**src/rtl/regfile_arbiter.sv**
```systemverilog
// Round-robin arbiter sharing a single-port register file between requesters A and B.
// Each granted access runs as a fixed IDLE -> ACCESS -> DONE transaction.
module regfile_arbiter #(
    parameter int DATA_W = 8,
    parameter int ADDR_W = 2
) (
    input  logic              clk,
    input  logic              rst,
    input  logic              a_req,
    input  logic              a_we,
    input  logic [ADDR_W-1:0] a_addr,
    input  logic [DATA_W-1:0] a_wdata,
    output logic              a_ack,
    output logic [DATA_W-1:0] a_rdata,
    input  logic              b_req,
    input  logic              b_we,
    input  logic [ADDR_W-1:0] b_addr,
    input  logic [DATA_W-1:0] b_wdata,
    output logic              b_ack,
    output logic [DATA_W-1:0] b_rdata,
    output logic [ADDR_W-1:0] rf_addr,
    output logic [DATA_W-1:0] rf_data,
    output logic              rf_write,
    input  logic [DATA_W-1:0] rf_out,
    output logic              busy
);

    typedef enum logic [1:0] {
        IDLE   = 2'd0,
        ACCESS = 2'd1,
        DONE   = 2'd2
    } state_t;

    state_t            r_state;
    state_t            w_next;
    logic              r_prio;     // 0 = A has priority, 1 = B
    logic              r_winner;   // 0 = A granted, 1 = B
    logic              r_we;
    logic [ADDR_W-1:0] r_addr;
    logic [DATA_W-1:0] r_data;
    logic [DATA_W-1:0] r_a_rdata;
    logic [DATA_W-1:0] r_b_rdata;
    logic              w_any_req;
    logic              w_pick_b;

    assign w_any_req = a_req | b_req;
    assign w_pick_b  = (a_req && b_req) ? r_prio : b_req;

    // NOTE: sequential state uses non-blocking assignments so every flop samples pre-edge values.
    always_ff @(posedge clk or negedge rst) begin
        if (!rst) r_state <= IDLE;
        else      r_state <= w_next;
    end

    // NOTE: default first in every always_comb, so no path leaves a signal unassigned (no latch).
    always_comb begin
        w_next = r_state;
        case (r_state)
            IDLE:    if (w_any_req) w_next = ACCESS;
            ACCESS:  w_next = DONE;
            DONE:    w_next = IDLE;
            default: w_next = IDLE;
        endcase
    end

    // rf_write is decoded from state so an async reset removes it in the same cycle.
    always_comb begin
        rf_write = 1'b0;
        a_ack    = 1'b0;
        b_ack    = 1'b0;
        busy     = (r_state != IDLE);
        case (r_state)
            ACCESS:  rf_write = r_we;
            DONE: begin
                a_ack = ~r_winner;
                b_ack = r_winner;
            end
            default: ;
        endcase
    end

    always_ff @(posedge clk or negedge rst) begin
        if (!rst) begin
            r_prio    <= 1'b0;
            r_winner  <= 1'b0;
            r_we      <= 1'b0;
            r_addr    <= '0;
            r_data    <= '0;
            r_a_rdata <= '0;
            r_b_rdata <= '0;
        end else begin
            case (r_state)
                IDLE: if (w_any_req) begin
                    r_winner <= w_pick_b;
                    r_we     <= w_pick_b ? b_we   : a_we;
                    r_addr   <= w_pick_b ? b_addr : a_addr;
                    // Reads leave the data pins at their last written value.
                    if (w_pick_b ? b_we : a_we)
                        r_data <= w_pick_b ? b_wdata : a_wdata;
                end
                ACCESS: if (!r_we) begin
                    if (r_winner) r_b_rdata <= rf_out;
                    else          r_a_rdata <= rf_out;
                end
                DONE:    r_prio <= ~r_prio;
                default: ;
            endcase
        end
    end

    assign rf_addr = r_addr;
    assign rf_data = r_data;
    assign a_rdata = r_a_rdata;
    assign b_rdata = r_b_rdata;

endmodule
```
**config.mk**
```make
export PLATFORM = ihp-sg13g2
export DESIGN_NAME = regfile_arbiter
export DESIGN_NICKNAME = d
export VERILOG_FILES = /design/src/rtl/regfile_arbiter.sv
export SDC_FILE = /design/constraint.sdc
export NUM_CORES = 1
export LEC_CHECK = 0
export BUFFER_PORTS_ARGS = -buffer_cell sg13g2_buf_2
export CAP_MARGIN = 10
export CORE_MARGIN = 18
export CORE_UTILIZATION = 48
export DETAILED_ROUTE_END_ITERATION = 10
export PLACE_DENSITY = 0.81
export SETUP_SLACK_MARGIN = 0.05
export SYNTH_ARGS = -nofsm -noshare
export SYNTH_HDL_FRONTEND = slang
export SYNTH_SLANG_ARGS = --single-unit
```
**constraint.sdc**
```tcl
create_clock -name clk -period 1.3 [get_ports clk]
set_input_delay 0.13 -clock clk [delete_from_list [all_inputs] [get_ports clk]]
set_output_delay 0.13 -clock clk [all_outputs]
set_load 0.05 [all_outputs]
```
==> impl_metrics.env, run 1 <==
export IMPL_cts_root_buf="buf_4"
export IMPL_yosysTopAreaCellShare=0.611
export IMPL_reg2reg_to="rf_data[5]$_DFFE_PN0P_"
export IMPL_p_per_area_mw_per_mm2=1330
export IMPL_fin_crit_sh=0.769
export IMPL_worst_pin_slew_ns=0.249
export IMPL_crit_start="r_prio$_DFFE_PN0P_"
export IMPL_finalCriticalPeriod_ns=0.999
export IMPL_antenna_found_initial=0
export IMPL_routed_wl_metal4_um=114
export IMPL_syn_area_per_cell_um2=21.6
export IMPL_yosysMostFrequentCell="dfrbpq_1"
export IMPL_num_antenna_cells=0
export IMPL_hold_class="input pin to register"
export IMPL_drt_iter0_markers=52
export IMPL_wl_metal2_um=2390
export IMPL_io_pins=64
export IMPL_crit_path_end_kind="register"
export IMPL_start_kind="register"
export IMPL_path_class="register to register"
export IMPL_hold_violations=0
export IMPL_r2r_start="r_prio$_DFFE_PN0P_"
export IMPL_top_layer="Metal4"
export IMPL_via_per_inst=5.76
export IMPL_critPathCapture="rf_data[5]$_DFFE_PN0P_"
export IMPL_fin_skew_ns=0.00261
export IMPL_wire_per_inst_um=26.3
export IMPL_syn_nets=149
export IMPL_tapCellCount=0
export IMPL_cts_max_level=3
export IMPL_hold_slack_ns=0.118
export IMPL_synthTopCellsByArea="dfrbpq_1, mux2_1, nand3b_1, a22oi_1, o21ai_1"
export IMPL_cp_required_ns=1.38
export IMPL_grt_max_degree=9
export IMPL_coreArea_mm2=0.00487
export IMPL_rsz0062_at_grt="no"
export IMPL_die_h_um=108
export IMPL_yosysUniqueCellTypes=24
export IMPL_hold_buffers=0
export IMPL_routabilityCongestion=0.556
export IMPL_netlist_top_cells_count="dfrbpq_1, mux2_1, inv_1, o21ai_1, a22oi_1"
export IMPL_fanout_violations=0
export IMPL_fmax_ghz=1.00
export IMPL_ys_ff_latch=31
export IMPL_port_buffers=63
export IMPL_wl_metal3_um=2530
export IMPL_clockBufferDepth=2
export IMPL_dpl_hpwl_um=4100
export IMPL_overflow=0
export IMPL_die_area_mm2=0.0117
export IMPL_num_vias=1100
export IMPL_start_util=0.511
export IMPL_finalSetupViolCount=0
export IMPL_outcome="complete, no violations"
export IMPL_cts_setup_buffers=0
export IMPL_p_leak_nw=128
export IMPL_grt_pass1_wl_um=7690
export IMPL_tritoncts="done"
export IMPL_wl_um=5030
export IMPL_n_fill_cell=232
export IMPL_rows=18
export IMPL_crit_path_max_fanout=8
export IMPL_insertion_delay_ns=0.21
export IMPL_reg2reg_slack_ns=0.30
export IMPL_grt_pass1_vias=1202
export IMPL_synth_cells=115
export IMPL_synth_ff_type="dfrbpq_1"
export IMPL_drive_gt1_frac=0.403
export IMPL_ant_nets=0
export IMPL_synth_top_cell_by_area="dfrbpq_1"
export IMPL_track_usage=0.0638
export IMPL_syn_area_mm2=0.00249
export IMPL_synthToLayoutAreaGrowth_pct=28.8
export IMPL_max_slew_margin=0.901
export IMPL_clkTransAtPathRegs_ns=0.04
export IMPL_ys_warn_count=1
export IMPL_yosysSeqAreaShare=0.611
export IMPL_drt_pass1_iterations=4
export IMPL_worst_r2r_path_depth=5
export IMPL_critPathArrivalTime_ns=1.08
export IMPL_cts_buffers=9
export IMPL_drv_slew=0
export IMPL_drcViolationCount=0
export IMPL_fp_dieW_um=108
export IMPL_ctsResizeCount=0
export IMPL_clock_sinks=31
export IMPL_drv_cap=0
export IMPL_fin_tns_setup_ns=0
export IMPL_nets=226
export IMPL_max_vdd_ir_drop_uv=7490
==> placed cells by master, fill, tap and decap left out, types with 2 or more instances in the layout <==
master,Yosys,final
and2_1,2,2
dfrbpq_1,31,31
mux2_1,20,20
a22oi_1,9,9
buf_2,3,63
buf_1,2,9
nand2b_1,3,3
o21ai_1,10,10
inv_1,10,11
buf_4,1,9
nor2_1,4,4
nand3b_1,8,8
==> layer usage <==
layer   up-vias  track usage
Metal2      511        0.152
Metal4        0            0
Metal1      573            -
Metal5        -            0
Metal3       16        0.109
==> power breakdown <==
group	internal, W	switching, W
clock network	0.000255	0.000206
registers	0.00192	0.000152
logic	0.000590	0.00112
==> metrics by stage <==
stage                     total power, W  cells  setup WS (ns)  utilization  instance area (µm²)
final                            0.00425    191          0.301        0.658                 3200
after detailed placement         0.00381    181          0.332        0.630                 3070
after global routing             0.00444    191          0.235        0.658                 3200
after CTS                        0.00428    191          0.314        0.658                 3200
after floorplan                  0.00331    115          0.292            -                 2490
after global placement           0.00377    181          0.374        0.630                 3070
==> sequential cells by signal, summed over array words and instances (netlist names) <==
register  cells
r_we          1
a_rdata       8
r_winner      1
r_state       2
rf_addr       2
rf_data       8
b_rdata       8
r_prio        1
==> layout make-up <==
cell class | instances | area (µm²) | area share
Sequential cell | 31 | 1520 | 0.474
Multi-Input combinational cell | 66 | 838 | 0.262
Timing Repair Buffer | 72 | 637 | 0.199
Clock buffer | 9 | 131 | 0.0408
Inverter | 12 | 72.6 | 0.0227
Clock inverter | 1 | 5.44 | 0.00170
==> critical path, cell delays in order, from the launching register on <==
cell      delay (ns)
dfrbpq_1        0.19
nand2b_1        0.14
and2_1          0.16
buf_1           0.16
o21ai_1         0.15
a22oi_1         0.08
==> worst min path at each step <==
stage                                      start                     end  cells after the start
after floorplan                              rst  a_rdata[0]$_DFFE_PN0P_                      0
after global placement        r_prio$_DFFE_PN0P_      r_prio$_DFFE_PN0P_                      1
after detailed placement  rf_data[6]$_DFFE_PN0P_  rf_data[6]$_DFFE_PN0P_                      2
after CTS                              rf_out[5]  a_rdata[5]$_DFFE_PN0P_                      2
after global routing                   rf_out[5]  b_rdata[5]$_DFFE_PN0P_                      2
final                                  rf_out[5]  b_rdata[5]$_DFFE_PN0P_                      2
==> kinds of logic (layout without fill, tap and decap cells) <==
| kind of cell | Yosys count | in the layout | synth area share |
|---|---|---|---|
| AO/OA/AOI/OAI | 20 | 20 | 0.0794 |
| buffers and inverters | 18 | 94 | 0.0518 |
| multiplexers | 20 | 20 | 0.146 |
| AND/OR/NAND/NOR | 25 | 25 | 0.106 |
| flip-flops | 31 | 31 | 0.611 |
| XOR/XNOR | 1 | 1 | 0.00584 |
Note: power is estimated with default switching activity, not from simulation.
==> run 2, diff against run 1 <==
- clock period: 1.3 -> 0.95 ns (I/O delays scaled with it)
==> run 2 against run 1 <==
Net effect:
- non-clock buffer count grew 7
- clock skew grew 0.0054 ns
- power grew 42%
- fmax grew 15%
- die area is the same
- final cell count grew 6.3%
- clock power grew 56%
- wire length grew 4.0%
- flip-flop and latch count is the same
- sequential power grew 38%
- worst setup slack lost 0.22 ns
- worst hold slack lost 0.040 ns
- critical path type unchanged
- largest power group unchanged
==> impl_metrics.env, run 2 (same netlist as run 1, synthesis figures left out) <==
export IMPL_outcome="complete, no violations"
export IMPL_tapCellCount=0
export IMPL_fin_skew_ns=0.00798
export IMPL_reg2reg_slack_ns=0.08
export IMPL_worst_r2r_path_depth=5
export IMPL_cts_max_level=3
export IMPL_wire_per_inst_um=25.8
export IMPL_io_pins=64
export IMPL_path_class="register to register"
export IMPL_coreArea_mm2=0.00487
export IMPL_clock_power_share=0.119
export IMPL_grt_max_degree=9
export IMPL_placed_cells=181
export IMPL_hold_violations=0
export IMPL_internal_power_w=0.00395
export IMPL_fanout_violations=0
export IMPL_p_leak_nw=119
export IMPL_critical_path_max_stage_delay_ns=0.18
export IMPL_start_kind="register"
export IMPL_preCtsSetupSlack_ns=0.0550
export IMPL_dpl_hpwl_um=4140
export IMPL_reg2reg_to="rf_data[2]$_DFFE_PN0P_"
export IMPL_p_total_w=0.00603
export IMPL_instances_no_fill=203
export IMPL_placed_area_mm2=0.00310
export IMPL_cp_common_cell="a22oi_1"
export IMPL_crit_start="r_prio$_DFFE_PN0P_"
export IMPL_cts_root_buf="buf_4"
export IMPL_drv_slew=0
export IMPL_register_area_mm2=0.00152
export IMPL_grt_pass1_vias=1217
export IMPL_mostFrequentLayoutCells="buf_2, dfrbpq_1, mux2_1"
export IMPL_drcViolationCount=0
export IMPL_via_per_inst=5.45
export IMPL_nets=233
export IMPL_path_buf_inv=1
export IMPL_insertion_delay_ns=0.21
export IMPL_grt_pass1_wl_um=8010
export IMPL_comb_power_share=0.406
export IMPL_finalCriticalPeriod_ns=0.869
export IMPL_crit_path_top_delay_cell="dfrbpq_2"
export IMPL_finalSetupViolCount=0
export IMPL_drv_cap=0
export IMPL_max_vdd_ir_drop_uv=14600
export IMPL_max_slew_margin=0.911
export IMPL_cp_required_ns=1.03
export IMPL_multiInputGateArea_um2=862
export IMPL_cts_buffers=9
export IMPL_wl_um=5230
export IMPL_start_util=0.511
export IMPL_final_common_cell="buf_2"
export IMPL_overflow=0
export IMPL_critPathArrivalTime_ns=0.95
export IMPL_switching_share=0.345
export IMPL_die_area_mm2=0.0117
export IMPL_drt_iter0_markers=44
export IMPL_fmax_ghz=1.15
export IMPL_clkTransAtPathRegs_ns=0.04
export IMPL_clock_sinks=31
export IMPL_die_h_um=108
export IMPL_rsz0062_at_grt="yes"
export IMPL_seqPwrFrac=0.475
export IMPL_p_per_area_mw_per_mm2=1790
export IMPL_hold_class="input pin to asynchronous set/reset pin"
export IMPL_drt_pass1_iterations=4
export IMPL_antenna_found_initial=0
export IMPL_p_switching_w=0.00208
export IMPL_crit_path_max_fanout=8
export IMPL_num_antenna_cells=0
export IMPL_synthToLayoutAreaGrowth_pct=35.3
export IMPL_tritoncts="done"
export IMPL_port_buffers=63
export IMPL_fp_dieW_um=108
export IMPL_n_fill_cell=226
export IMPL_fin_crit_sh=0.915
export IMPL_drive_gt1_frac=0.443
export IMPL_setup_ws_ns=0.0808
export IMPL_track_usage=0.0652
export IMPL_routabilityCongestion=0.598
export IMPL_worst_pin_slew_ns=0.224
export IMPL_ant_nets=0
export IMPL_rows=18
export IMPL_crit_path_end_kind="register"
export IMPL_cp_top_family="simple AND/OR/NAND/NOR gates"
export IMPL_clockBufferDepth=2
export IMPL_fin_tns_setup_ns=0
export IMPL_fin_area_mm2=0.00336
export IMPL_num_vias=1107
export IMPL_cp_cell_sequence="nand2b_2 -> a22oi_1 -> nand2b_1 -> buf_4 -> a22oi_1"
export IMPL_r2r_start="r_prio$_DFFE_PN0P_"
-- run 2: cell count changes in the layout (fill, tap and decap cells not counted), moves of 3 or more --
| cell | change |
|---|---|
| dfrbpq_1 | -3 |
| dfrbpq_2 | +3 |
| buf_1 | +7 |
| buf_4 | +4 |
-- run 2: worst max-delay path by stage --
stage / to / cells past startpoint / slack, ns
after floorplan: a_rdata[0]$_DFFE_PN0P_ / 3 / 0.05
after global placement: rf_data[2]$_DFFE_PN0P_ / 5 / 0.1
after detailed placement: rf_data[4]$_DFFE_PN0P_ / 5 / 0.06
after CTS: rf_data[4]$_DFFE_PN0P_ / 5 / 0.05
after global routing: rf_data[1]$_DFFE_PN0P_ / 5 / 0.01
final: rf_data[2]$_DFFE_PN0P_ / 5 / 0.08
-- run 2: layer usage --
metal	GRT usage	vias up	routed length [µm]
Metal5	0	-	0
Metal1	-	595	-
Metal2	0.162	501	2630
Metal4	0	0	65
Metal3	0.106	11	2530
-- run 2: power groups by stage --
stage	registers, W	logic (W)	clock network [W]
finish	0.00286	0.00244	0.000719
global route	0.00291	0.00260	0.000791
CTS	0.00287	0.00238	0.000735
detailed placement	0.00288	0.00237	0
global placement	0.00285	0.00235	0
floorplan	0.00372	0.000835	0
-- run 2: stage by stage --
stage / utilization / hold slack [ns]
2_1_floorplan: - / 0.192
3_3_place_gp: 0.636 / 0.272
3_5_place_dp: 0.636 / 0.274
4_1_cts: 0.672 / 0.0724
5_1_grt: 0.691 / 0.0691
6_report: 0.691 / 0.0776
-- run 2: final cells by class --
type | count | area share
Clock buffer | 14 | 0.0496
Clock inverter | 1 | 0.00162
Timing Repair Buffer | 79 | 0.218
Multi-Input combinational cell | 66 | 0.256
Sequential cell | 31 | 0.453
Inverter | 12 | 0.0216
-- run 2: what timing repair did --
action / 4_1_cts / 5_1_grt
setup buffers: 0 / 7
endpoints found under the setup margin: 3 / 14
resized for setup: 0 / 10
pin swaps: 1 / 4
hold buffers: 0 / 0
endpoints found under the hold margin: 0 / 0
==> run 3, diff against run 2 <==
- CORE_UTILIZATION: 48 -> 52
- PLACE_DENSITY: 0.81 -> 0.86
- clock period: 0.95 -> 1.1 ns (I/O delays scaled with it)
==> run 3 against run 2 <==
Net effect:
- die area is 5.2% lower
- flip-flop and latch count stayed put
- power is 19% lower
- combinational power is 18% lower
- clock-buffer cell count fell by 5
- via count is 6.2% lower
- fmax is 10% lower
- critical path depth did not move
==> impl_metrics.env, run 3 (same netlist as run 1, synthesis figures left out) <==
export IMPL_wl_metal2_um=2380
export IMPL_hold_class="input pin to register"
export IMPL_nets=226
export IMPL_cp_required_ns=1.20
export IMPL_routabilityCongestion=0.569
export IMPL_clockBufferDepth=2
export IMPL_drcViolationCount=0
export IMPL_drive_gt1_frac=0.414
export IMPL_routed_wl_metal4_um=23
export IMPL_finalSetupViolCount=0
export IMPL_fin_crit_sh=0.879
export IMPL_path_class="register to register"
export IMPL_overflow=0
export IMPL_preCtsSetupSlack_ns=0.140
export IMPL_crit_path_end_kind="register"
export IMPL_hp_start="rf_out[6]"
export IMPL_port_buffers=63
export IMPL_via_per_inst=5.43
export IMPL_clock_sinks=31
export IMPL_fin_tns_setup_ns=0
export IMPL_coreArea_mm2=0.00467
export IMPL_num_antenna_cells=0
export IMPL_start_util=0.532
export IMPL_fmax_ghz=1.03
export IMPL_clkTransAtPathRegs_ns=0.05
export IMPL_fin_skew_ns=0.00885
export IMPL_rows=18
export IMPL_start_kind="register"
export IMPL_synthToLayoutAreaGrowth_pct=27.0
export IMPL_grt_pass1_wl_um=7360
export IMPL_critPathArrivalTime_ns=1.07
export IMPL_drt_iter0_markers=46
export IMPL_cts_setup_buffers=0
export IMPL_crit_start="r_prio$_DFFE_PN0P_"
export IMPL_dpl_hpwl_um=4080
export IMPL_crit_path_max_fanout=8
export IMPL_finalCriticalPeriod_ns=0.967
export IMPL_fp_dieW_um=105
export IMPL_ant_nets=0
export IMPL_cts_buffers=9
export IMPL_wire_per_inst_um=25.6
export IMPL_fin_util=0.676
export IMPL_io_pins=64
export IMPL_max_slew_margin=0.909
export IMPL_insertion_delay_ns=0.23
export IMPL_cts_max_level=3
export IMPL_mostFrequentLayoutCells="buf_2, dfrbpq_1, mux2_1"
export IMPL_wl_metal3_um=2500
export IMPL_multiInputGateArea_um2=838
export IMPL_setup_ws_ns=0.133
export IMPL_drt_pass1_iterations=4
export IMPL_register_area_mm2=0.00152
export IMPL_fanout_violations=0
export IMPL_hold_buffers=0
export IMPL_ctsResizeCount=0
export IMPL_max_vdd_ir_drop_uv=6690
export IMPL_drv_cap=0
export IMPL_track_usage=0.0648
export IMPL_final_common_cell="buf_2"
export IMPL_grt_pass1_vias=1128
export IMPL_die_area_mm2=0.0111
export IMPL_worst_pin_slew_ns=0.229
export IMPL_drv_slew=0
export IMPL_wl_um=4900
export IMPL_antenna_found_initial=0
export IMPL_p_per_area_mw_per_mm2=1540
export IMPL_cts_root_buf="buf_2"
export IMPL_tritoncts="done"
export IMPL_outcome="complete, no violations"
export IMPL_die_h_um=105
export IMPL_hold_slack_ns=0.0721
export IMPL_r2r_start="r_prio$_DFFE_PN0P_"
export IMPL_grt_max_degree=9
export IMPL_fin_area_mm2=0.00316
export IMPL_tapCellCount=0
export IMPL_rsz0062_at_grt="no"
export IMPL_num_vias=1038
export IMPL_n_fill_cell=227
export IMPL_hold_violations=0
export IMPL_p_leak_nw=114
export IMPL_placed_area_mm2=0.00307
-- run 3: final timing paths --
| kind | slack, ns | end | depth (start not counted) |
|---|---|---|---|
| worst max-delay path | 0.13 | rf_data[0]$_DFFE_PN0P_ | 5 |
| worst min-delay path | 0.07 | b_rdata[6]$_DFFE_PN0P_ | 2 |
| worst max register to register | 0.13 | rf_data[0]$_DFFE_PN0P_ | 5 |
| worst min register to register | 0.29 | r_prio$_DFFE_PN0P_ | 1 |
| max in group asynchronous | 0.70 | rf_data[3]$_DFFE_PN0P_ | 2 |
| min in group asynchronous | 0.11 | b_rdata[6]$_DFFE_PN0P_ | 1 |
-- run 3: cell type report --
cell class                      instances  area share
Timing Repair Buffer                   72       0.203
Clock buffer                            9      0.0259
Inverter                               12      0.0230
Clock inverter                          1     0.00172
Multi-Input combinational cell         66       0.266
Sequential cell                        31       0.481
-- run 3: layer usage --
layer	part of all wire	up-vias	GRT usage
Metal5	0	-	0
Metal4	0.0047	0	0
Metal3	0.51	6	0.114
Metal2	0.49	457	0.149
Metal1	-	575	-
-- run 3: per-stage QoR --
stage          instances  total power [W]
4_1_cts              191          0.00490
6_report             191          0.00485
5_1_grt              191          0.00507
2_1_floorplan        115          0.00391
3_5_place_dp         181          0.00450
3_3_place_gp         181          0.00446
-- run 3: worst max-delay path: stages (launching register included) --
cell,delay [ns]
dfrbpq_1,0.19
nand2b_1,0.13
and2_1,0.15
buf_1,0.15
o21ai_1,0.13
a22oi_1,0.07
-- run 3: where the power goes --
group / switching (W) / internal [W]
Clock: 0.000231 / 0.000162
Sequential: 0.000193 / 0.00227
Combinational: 0.00130 / 0.000701
Total: 0.00172 / 0.00313
